[src/rtl/asteroids_pkg.sv]
// Shared ship life-cycle types and default frame counts for the respawn controller.
package asteroids_pkg;

    typedef enum logic [2:0] {
        IDLE       = 3'd0,
        ALIVE      = 3'd1,
        EXPLODE    = 3'd2,
        WAIT_CLEAR = 3'd3,
        BLINK      = 3'd4,
        GAME_OVER  = 3'd5
    } ship_state_t;

    localparam int EXPLODE_FRAMES_DEF = 60;
    localparam int INVULN_FRAMES_DEF  = 120;
    localparam int BLINK_PERIOD_DEF   = 4;
    localparam int CLEAR_TIMEOUT_DEF  = 180;

    function automatic int max_of4(input int a, input int b, input int c, input int d);
        int m;
        m = a;
        if (b > m) m = b;
        if (c > m) m = c;
        if (d > m) m = d;
        return m;
    endfunction

endpackage

[src/rtl/ship_respawn_ctrl_frame_timer.sv]
// Frame down-counter: load wins over tick, stops at zero, done on the tick that ends the count.
module frame_timer #(
    parameter int W = 8
) (
    input  logic         clk,
    input  logic         reset,
    input  logic         load,
    input  logic [W-1:0] load_val,
    input  logic         tick,
    output logic         done
);

    logic [W-1:0] cnt;

    // A count of zero expires on the next tick just like a count of one.
    assign done = tick && (cnt <= W'(1));

    always_ff @(posedge clk or posedge reset) begin
        if (reset) begin
            cnt <= '0;
        end else if (load) begin
            cnt <= load_val;
        end else if (tick && (cnt != '0)) begin
            cnt <= cnt - W'(1);
        end
    end

endmodule

[src/rtl/ship_respawn_ctrl.sv]
// Ship life-cycle FSM: die qualification, explode, wait for clear spawn zone, invulnerable blink.
// Build option SHIP_RESPAWN_BLINK_EN: blink the ship draw mask while invulnerable.
//
// state      | meaning
// IDLE       | opening screen, ship drawn, invulnerable
// ALIVE      | ship in play, collisions qualify a death
// EXPLODE    | ship hidden, explosion shown for EXPLODE_FRAMES
// WAIT_CLEAR | ship recentred but hidden until spawn zone clear or timeout
// BLINK      | invulnerable for INVULN_FRAMES, mask optionally blinking
// GAME_OVER  | terminal until reset
module ship_respawn_ctrl
    import asteroids_pkg::*;
#(
    parameter int EXPLODE_FRAMES = EXPLODE_FRAMES_DEF,
    parameter int INVULN_FRAMES  = INVULN_FRAMES_DEF,
    parameter int BLINK_PERIOD   = BLINK_PERIOD_DEF,
    parameter int CLEAR_TIMEOUT  = CLEAR_TIMEOUT_DEF
) (
    input  logic       clk,
    input  logic       reset,
    input  logic       vsync_pulse,
    input  logic       start_done,
    input  logic       collision,
    input  logic       asteroid_in_zone,
    input  logic       game_over,
    output logic       die_pulse,
    output logic       ship_respawn,
    output logic       ship_draw_mask,
    output logic       exploding,
    output logic       invulnerable,
    output logic [2:0] state
);

    localparam int TW = $clog2(max_of4(EXPLODE_FRAMES, INVULN_FRAMES, BLINK_PERIOD, CLEAR_TIMEOUT) + 1);

    ship_state_t    state_q, state_nxt;
    logic           die_nxt, respawn_nxt, mask_nxt;
    logic           timer_load, timer_done;
    logic [TW-1:0]  timer_val;
    logic           zone_hit, armed;
    logic           blink_mask;

    frame_timer #(.W(TW)) u_frame_timer (
        .clk      (clk),
        .reset    (reset),
        .load     (timer_load),
        .load_val (timer_val),
        .tick     (vsync_pulse),
        .done     (timer_done)
    );

    always_ff @(posedge clk or posedge reset) begin
        if (reset) begin
            state_q <= IDLE;
        end else begin
            state_q <= state_nxt;
        end
    end

    always_comb begin
        state_nxt   = state_q;
        die_nxt     = 1'b0;
        respawn_nxt = 1'b0;
        case (state_q)
            IDLE: begin
                if (start_done) state_nxt = ALIVE;
            end
            ALIVE: begin
                if (game_over) begin
                    state_nxt = GAME_OVER;
                end else if (collision) begin
                    state_nxt = EXPLODE;
                    die_nxt   = 1'b1;
                end
            end
            EXPLODE: begin
                if (timer_done) begin
                    if (game_over) begin
                        state_nxt = GAME_OVER;
                    end else begin
                        state_nxt   = WAIT_CLEAR;
                        respawn_nxt = 1'b1;
                    end
                end
            end
            WAIT_CLEAR: begin
                // The arming vsync only closes the partial frame seen on entry.
                if (game_over) begin
                    state_nxt = GAME_OVER;
                end else if (vsync_pulse && armed &&
                             (!(zone_hit || asteroid_in_zone) || timer_done)) begin
                    state_nxt = BLINK;
                end
            end
            BLINK: begin
                if (game_over) begin
                    state_nxt = GAME_OVER;
                end else if (timer_done) begin
                    state_nxt = ALIVE;
                end
            end
            GAME_OVER: state_nxt = GAME_OVER;
            default:   state_nxt = IDLE;
        endcase
    end

    always_comb begin
        timer_load = (state_nxt != state_q);
        case (state_nxt)
            EXPLODE:    timer_val = TW'(EXPLODE_FRAMES);
            WAIT_CLEAR: timer_val = TW'(CLEAR_TIMEOUT);
            BLINK:      timer_val = TW'(INVULN_FRAMES);
            default:    timer_val = '0;
        endcase
    end

    always_ff @(posedge clk or posedge reset) begin
        if (reset) begin
            zone_hit <= 1'b0;
            armed    <= 1'b0;
        end else if ((state_q == WAIT_CLEAR) && (state_nxt == WAIT_CLEAR)) begin
            armed    <= armed | vsync_pulse;
            zone_hit <= vsync_pulse ? 1'b0 : (zone_hit | asteroid_in_zone);
        end else begin
            zone_hit <= 1'b0;
            armed    <= 1'b0;
        end
    end

`ifdef SHIP_RESPAWN_BLINK_EN
    localparam int BW = $clog2(BLINK_PERIOD) + 1;

    logic [BW-1:0] blink_cnt, blink_cnt_nxt;

    always_comb begin
        blink_cnt_nxt = blink_cnt;
        if ((state_nxt == BLINK) && (state_q != BLINK)) begin
            blink_cnt_nxt = '0;
        end else if ((state_q == BLINK) && vsync_pulse) begin
            blink_cnt_nxt = blink_cnt + BW'(1);
        end
    end

    always_ff @(posedge clk or posedge reset) begin
        if (reset) begin
            blink_cnt <= '0;
        end else begin
            blink_cnt <= blink_cnt_nxt;
        end
    end

    assign blink_mask = ~blink_cnt_nxt[BW-1];
`else
    assign blink_mask = 1'b1;
`endif

    always_comb begin
        case (state_nxt)
            IDLE, ALIVE: mask_nxt = 1'b1;
            BLINK:       mask_nxt = blink_mask;
            default:     mask_nxt = 1'b0;
        endcase
    end

    // Outputs follow the next state so they line up with the registered state.
    always_ff @(posedge clk or posedge reset) begin
        if (reset) begin
            die_pulse      <= 1'b0;
            ship_respawn   <= 1'b0;
            ship_draw_mask <= 1'b1;
            exploding      <= 1'b0;
            invulnerable   <= 1'b1;
        end else begin
            die_pulse      <= die_nxt;
            ship_respawn   <= respawn_nxt;
            ship_draw_mask <= mask_nxt;
            exploding      <= (state_nxt == EXPLODE);
            invulnerable   <= (state_nxt != ALIVE);
        end
    end

    assign state = state_q;

endmodule
[config.mk]
export PLATFORM = ihp-sg13g2
export DESIGN_NAME = ship_respawn_ctrl
export DESIGN_NICKNAME = d
export VERILOG_FILES = /design/src/rtl/asteroids_pkg.sv /design/src/rtl/ship_respawn_ctrl_frame_timer.sv /design/src/rtl/ship_respawn_ctrl.sv
export SDC_FILE = /design/constraint.sdc
export NUM_CORES = 1
export LEC_CHECK = 0
export BUFFER_PORTS_ARGS = -buffer_cell sg13g2_buf_2
export CAP_MARGIN = 30
export CORE_AREA = 20 20 83 86
export CTS_BUF_LIST = sg13g2_buf_2 sg13g2_buf_4 sg13g2_buf_8
export DETAILED_ROUTE_END_ITERATION = 8
export DIE_AREA = 0 0 103 106
export PLACE_DENSITY = 0.81
export SLEW_MARGIN = 20
export SYNTH_ARGS = -nofsm -noshare
export SYNTH_HDL_FRONTEND = slang
export SYNTH_HIERARCHICAL = 1
export SYNTH_SLANG_ARGS = --single-unit
[constraint.sdc]
create_clock -name clk -period 2.5 [get_ports clk]
set_input_delay 0.5 -clock clk [delete_from_list [all_inputs] [get_ports clk]]
set_output_delay 0.5 -clock clk [all_outputs]
set_load 0.01 [all_outputs]
==> results of run 1 <==
==> power breakdown <==
group | switching (mW) | total, mW | internal (mW)
clock | 0.0602 | 0.102 | 0.0420
combinational | 0.0965 | 0.174 | 0.0779
sequential | 0.0322 | 0.481 | 0.448
total | 0.189 | 0.757 | 0.568
==> sequential cells by signal, indices dropped and copies added (netlist names) <==
| signal | cells |
|---|---|
| u_frame_timer/cnt | 8 |
| state | 3 |
| armed | 1 |
| die_pulse | 1 |
| exploding | 1 |
| invulnerable | 1 |
| ship_draw_mask | 1 |
| ship_respawn | 1 |
| zone_hit | 1 |
==> cell families (layout without fill, tap and decap cells) <==
family / count (synthesis) / in the layout / share of synthesized area [%]
DFF: 18 / 18 / 45.3
AOI/OAI and AO/OA: 35 / 35 / 16.9
other: 1 / 2 / 0.372
muxes: 2 / 2 / 1.86
buffers and inverters: 24 / 47 / 8.47
and+or+nand+nor: 54 / 54 / 27.1
==> per-layer routing <==
| metal | wire, µm | part of all wire [%] | GRT usage [%] |
|---|---|---|---|
| Metal5 | 13 | 0.37 | 0 |
| Metal3 | 1470 | 42 | 6.81 |
| Metal4 | 147 | 4.2 | 0.184 |
| Metal2 | 1890 | 54 | 13.7 |
==> through the flow <==
| stage | hold slack, ps | area (µm²) | std cells |
|---|---|---|---|
| finish | 318 | 2130 | 158 |
| global route | 335 | 2130 | 158 |
| CTS | 322 | 2130 | 158 |
| detailed placement | 307 | 2070 | 151 |
| global placement | 293 | 2070 | 151 |
| floorplan | 279 | 1960 | 135 |
==> area by class of cell <==
type                            instances  area (µm²)  share of cell area, %
Inverter                               19         103                   4.86
Tie cell                                2        14.5                  0.682
Multi-Input combinational cell         91         894                   42.0
Clock inverter                          2        10.9                  0.512
Timing Repair Buffer                   21         178                   8.35
Clock buffer                            5        45.4                   2.13
Sequential cell                        18         882                   41.4
==> worst max-delay path by stage <==
stage / from / slack (ps) / cells past startpoint / to
after floorplan: vsync_pulse / 590 / 9 / u_frame_timer/cnt[2]$_DFFE_PP0P_
after global placement: vsync_pulse / 600 / 11 / u_frame_timer/cnt[3]$_DFFE_PP0P_
after detailed placement: vsync_pulse / 500 / 11 / u_frame_timer/cnt[3]$_DFFE_PP0P_
after CTS: u_frame_timer/cnt[4]$_DFFE_PP0P_ / 540 / 11 / u_frame_timer/cnt[3]$_DFFE_PP0P_
after global routing: u_frame_timer/cnt[4]$_DFFE_PP0P_ / 380 / 11 / u_frame_timer/cnt[3]$_DFFE_PP0P_
final: u_frame_timer/cnt[4]$_DFFE_PP0P_ / 500 / 11 / u_frame_timer/cnt[3]$_DFFE_PP0P_
==> Yosys cell counts, drive strengths merged <==
cell type	instances	share of area (%)
a21oi	7	3.3
a22oi	7	3.9
and2	3	1.4
and3	3	2.0
buf	5	3.2
dfrbpq	18	45
inv	19	5.3
mux2	2	1.9
nand2	8	3.0
nand2b	4	2.1
nand3	3	1.4
nand3b	1	0.65
nand4	1	0.56
nor2	12	4.7
nor2b	5	2.3
nor3	5	2.3
nor4	3	2.8
o21ai	21	9.8
or2	2	0.93
or3	2	1.5
or4	2	1.5
tielo	1	0.37
==> worst max-delay path, delay by kind of cell (launching register included) <==
family | cells | cell delay, ps
compound gates | 3 | 470
simple gates | 7 | 1050
flops | 1 | 230
buf+inv | 1 | 150
==> flow_summary.json, run 1 <==
{
  "gp_congestion": 0.475,
  "grt_start_max_net_pins": 9,
  "antenna_found_initial": 0,
  "cts_buffer_depth": 2,
  "fin_tns_setup_ps": 0,
  "rows": 16,
  "worst-endpoint-arrival_ps": 2080,
  "nWellTaps": 0,
  "num_vias": 1019,
  "status": "completed",
  "core_um2": 3770,
  "clock-skew-final_ps": 2.75,
  "worst_slack_ps": 499,
  "final_cell_mix": "o21ai_1, inv_1, buf_2",
  "ys.warnings.count": 4,
  "hold_end": "armed$_DFF_PP0_",
  "tightest_slew_ps": 330,
  "wire_per_inst_um": 22.3,
  "avgViaCountPerCell": 6.45,
  "path_cells": "or2_1, or4_1, nor3_1, o21ai_1, o21ai_1, and2_1, or4_1, buf_1, nor2_1, a22oi_1, nand2_1",
  "grt_pass1_vias": 972,
  "ys_types": 28,
  "cts_resized": 0,
  "worstSetupStartpointType": "register",
  "start_util_pct": 51.6,
  "power_uw": 757,
  "dr.pass1.iters": 4,
  "grt_overflow_total": 0,
  "finalSetupViolCount": 0,
  "cp.required_ps": 2570,
  "r2r_end": "u_frame_timer/cnt[3]$_DFFE_PP0P_",
  "syn2layout_area_growth_pct": 9.22,
  "report.final.slew_viol_count": 0,
  "cpMaxStageDelayCell": "nor3_1",
  "fin_util_pct": 56.4,
  "cts_tree": "built",
  "io_buffers": 14,
  "relSlewSlack_pct": 86.8,
  "ir_worst_vdd_v": 0.00223,
  "fp.dieH_um": 106,
  "nets": 165,
  "drtIter0Drc": 76,
  "clk_latency_ps": 190,
  "clk_pin_slew_worst_paths_ps": 50,
  "die_w_um": 103,
  "ys_seq_area_share_pct": 45.3,
  "drive_gt1_share_pct": 15.8,
  "min_period_ps": 2000,
  "drv_fanout": 0,
  "numCtsBuffers": 5,
  "die_area_um2": 10900,
  "postCtsSetupBuffers": 0,
  "grt_first_pass_wirelength_um": 5770,
  "cts_num_sinks": 18,
  "end_kind": "register",
  "drv_cap": 0,
  "pre_cts_ws_ps": 501,
  "synthesis.area_um2": 1950,
  "hold_viol": 0,
  "rsz0062_at_grt": "false",
  "postSynthAreaPerCell_um2": 14.5,
  "grt_usage_pct": 4.89,
  "r2r_start": "u_frame_timer/cnt[4]$_DFFE_PP0P_",
  "hp-class": "register to register",
  "hold_start": "armed$_DFF_PP0_",
  "fillers": 212,
  "critPathMaxFanout": 6,
  "min_period_over_period_pct": 80.1,
  "place_hpwl_um": 2850,
  "drc": 0,
  "ctsHoldBuffers": 0,
  "slowest_delay_ps": 290,
  "htreeDepth": 2,
  "critPathKind": "register to register",
  "syn-instance-count": 134,
  "routed_wl_um": 3520,
  "power_density_nw_per_um2": 356,
  "ant_nets": 0,
  "diodes": 0,
  "reg2reg_depth": 11,
  "worstHoldPathCells": 2,
  "p_leak_nw": 112,
  "r2r_slack_ps": 500,
  "io_pins": 15,
  "ctsRootBufferMaster": "buf_2",
  "ys_ff_latch": 18,
  "fmax_ghz": 0.500
}
No activity file was read; power rests on OpenSTA's default activity.
==> inputs of run 2 (changes only) <==
- PLACE_DENSITY: 0.81 -> 0.84
- clock period: 2.5 -> 1.8 ns (I/O delays scaled with it)
==> run 2 against run 1 <==
Highest routed layer is now Metal4. First-iteration DRC count decreased by 32%. Global-route usage up 0.39 points. Utilization rose by 4.3 points.
==> flow_summary.json, run 2 (same netlist as run 1, synthesis figures left out) <==
{
  "status": "completed",
  "place_hpwl_um": 2810,
  "report.final.slew_viol_count": 0,
  "io_buffers": 14,
  "cpMaxStageDelayCell": "or4_1",
  "clk_latency_ps": 190,
  "final_common_cell": "buf_2",
  "grt_start_max_net_pins": 9,
  "worst-endpoint-arrival_ps": 1830,
  "fmax_ghz": 0.574,
  "ctsHoldBuffers": 0,
  "nets": 183,
  "io_pins": 15,
  "nWellTaps": 0,
  "dr.pass1.iters": 4,
  "drv_cap": 0,
  "num_vias": 1057,
  "cpLargestDelayFamily": "simple AND/OR/NAND/NOR gates",
  "drc": 0,
  "die_area_um2": 10900,
  "clock-skew-final_ps": 8.07,
  "power_density_nw_per_um2": 483,
  "multi_input_area_um2": 909,
  "path_cells": "or2_1, or4_1, nor3_2, buf_2, mux2_1, a22oi_1, a21oi_1, or4_1, buf_1, buf_2, mux2_1",
  "routed_wl_um": 3860,
  "fp.dieH_um": 106,
  "ctsRootBufferMaster": "buf_2",
  "diodes": 0,
  "fillers": 213,
  "slowest_delay_ps": 230,
  "min_period_over_period_pct": 96.9,
  "critPathKind": "register to register",
  "hp-class": "register to register",
  "grt_pass1_vias": 1016,
  "largest_reg_flops": 8,
  "drv_fanout": 0,
  "grt_usage_pct": 5.29,
  "worst_slack_ps": 56.5,
  "relSlewSlack_pct": 90.5,
  "grt_overflow_total": 0,
  "ir_worst_vdd_v": 0.00201,
  "critPathMaxFanout": 7,
  "p_leak_nw": 102,
  "avgViaCountPerCell": 6.01,
  "grt_first_pass_wirelength_um": 6170,
  "hold_viol": 0,
  "clk_pin_slew_worst_paths_ps": 60,
  "cts_tree": "built",
  "syn2layout_area_growth_pct": 17.6,
  "worstSetupStartpointType": "register",
  "min_period_ps": 1740,
  "power_mw": 1.11,
  "die_w_um": 103,
  "core_um2": 3770,
  "ant_nets": 0,
  "regMostFlops": "u_frame_timer/cnt",
  "finalSetupViolCount": 0,
  "cts_buffer_depth": 2,
  "fin_tns_setup_ps": 0,
  "cp.buffers_inverters": 3,
  "wire_per_inst_um": 21.9,
  "final_cell_mix": "buf_2, o21ai_1, inv_1",
  "seqCellArea_um2": 891,
  "gp_congestion": 0.491,
  "drive_gt1_share_pct": 21.0,
  "end_kind": "register",
  "drtIter0Drc": 52,
  "start_util_pct": 51.6,
  "rsz0062_at_grt": "true",
  "pre_cts_ws_ps": -28.4,
  "cts_num_sinks": 18,
  "htreeDepth": 2,
  "cp.required_ps": 1890,
  "tightest_slew_ps": 237,
  "rows": 16,
  "antenna_found_initial": 0,
  "numCtsBuffers": 5
}
run 2: per-stage QoR:
step                      hold slack [ps]  area, µm²  util, %  std cells
final                                 326       2290     60.7        176
after global routing                  339       2290     60.7        176
after CTS                             326       2170     57.4        162
after detailed placement              309       2090     55.5        153
after global placement                291       2090     55.5        153
after floorplan                       279       1960        -        135
run 2: metal layers:
metal | global-route usage (%) | up-vias | wire (µm)
Metal4 | 0 | 0 | 72
Metal2 | 13.9 | 486 | 2140
Metal5 | 0 | - | 0
Metal3 | 8.13 | 22 | 1640
Metal1 | - | 549 | -
run 2: area by class of cell:
cell class | count | area share [%]
Clock buffer | 5 | 1.98
Clock inverter | 2 | 0.475
Inverter | 19 | 4.51
Multi-Input combinational cell | 91 | 39.7
Sequential cell | 18 | 38.9
Tie cell | 2 | 0.633
Timing Repair Buffer | 39 | 13.9
run 2: worst min-delay path: stages (launching register included):
cell and delay [ps]:
dfrbpq_1 200, nor2_1 70, nor2_1 30
run 2: path summary, 6_finish.rpt:
path / from / to / slack (ps) / depth (start not counted)
setup / recovery: u_frame_timer/cnt[5]$_DFFE_PP0P_ / u_frame_timer/cnt[2]$_DFFE_PP0P_ / 60 / 11
hold / removal: armed$_DFF_PP0_ / armed$_DFF_PP0_ / 330 / 2
setup reg to reg: u_frame_timer/cnt[5]$_DFFE_PP0P_ / u_frame_timer/cnt[2]$_DFFE_PP0P_ / 60 / 11
hold reg to reg: armed$_DFF_PP0_ / armed$_DFF_PP0_ / 330 / 2
max in group asynchronous: reset / zone_hit$_DFF_PP0_ / 1080 / 3
min in group asynchronous: reset / invulnerable$_DFF_PP1_ / 410 / 2
run 2: timing repair:
action                                  CTS  global route
endpoints found under the setup margin    4             7
resized for setup                         0             9
setup buffers                             2            14
pin swaps                                 1            10
run 2: power breakdown:
group	internal (mW)	total (mW)	switching [mW]
logic	0.134	0.287	0.154
registers	0.630	0.671	0.0410
clock network	0.0586	0.149	0.0904
total	0.822	1.11	0.285
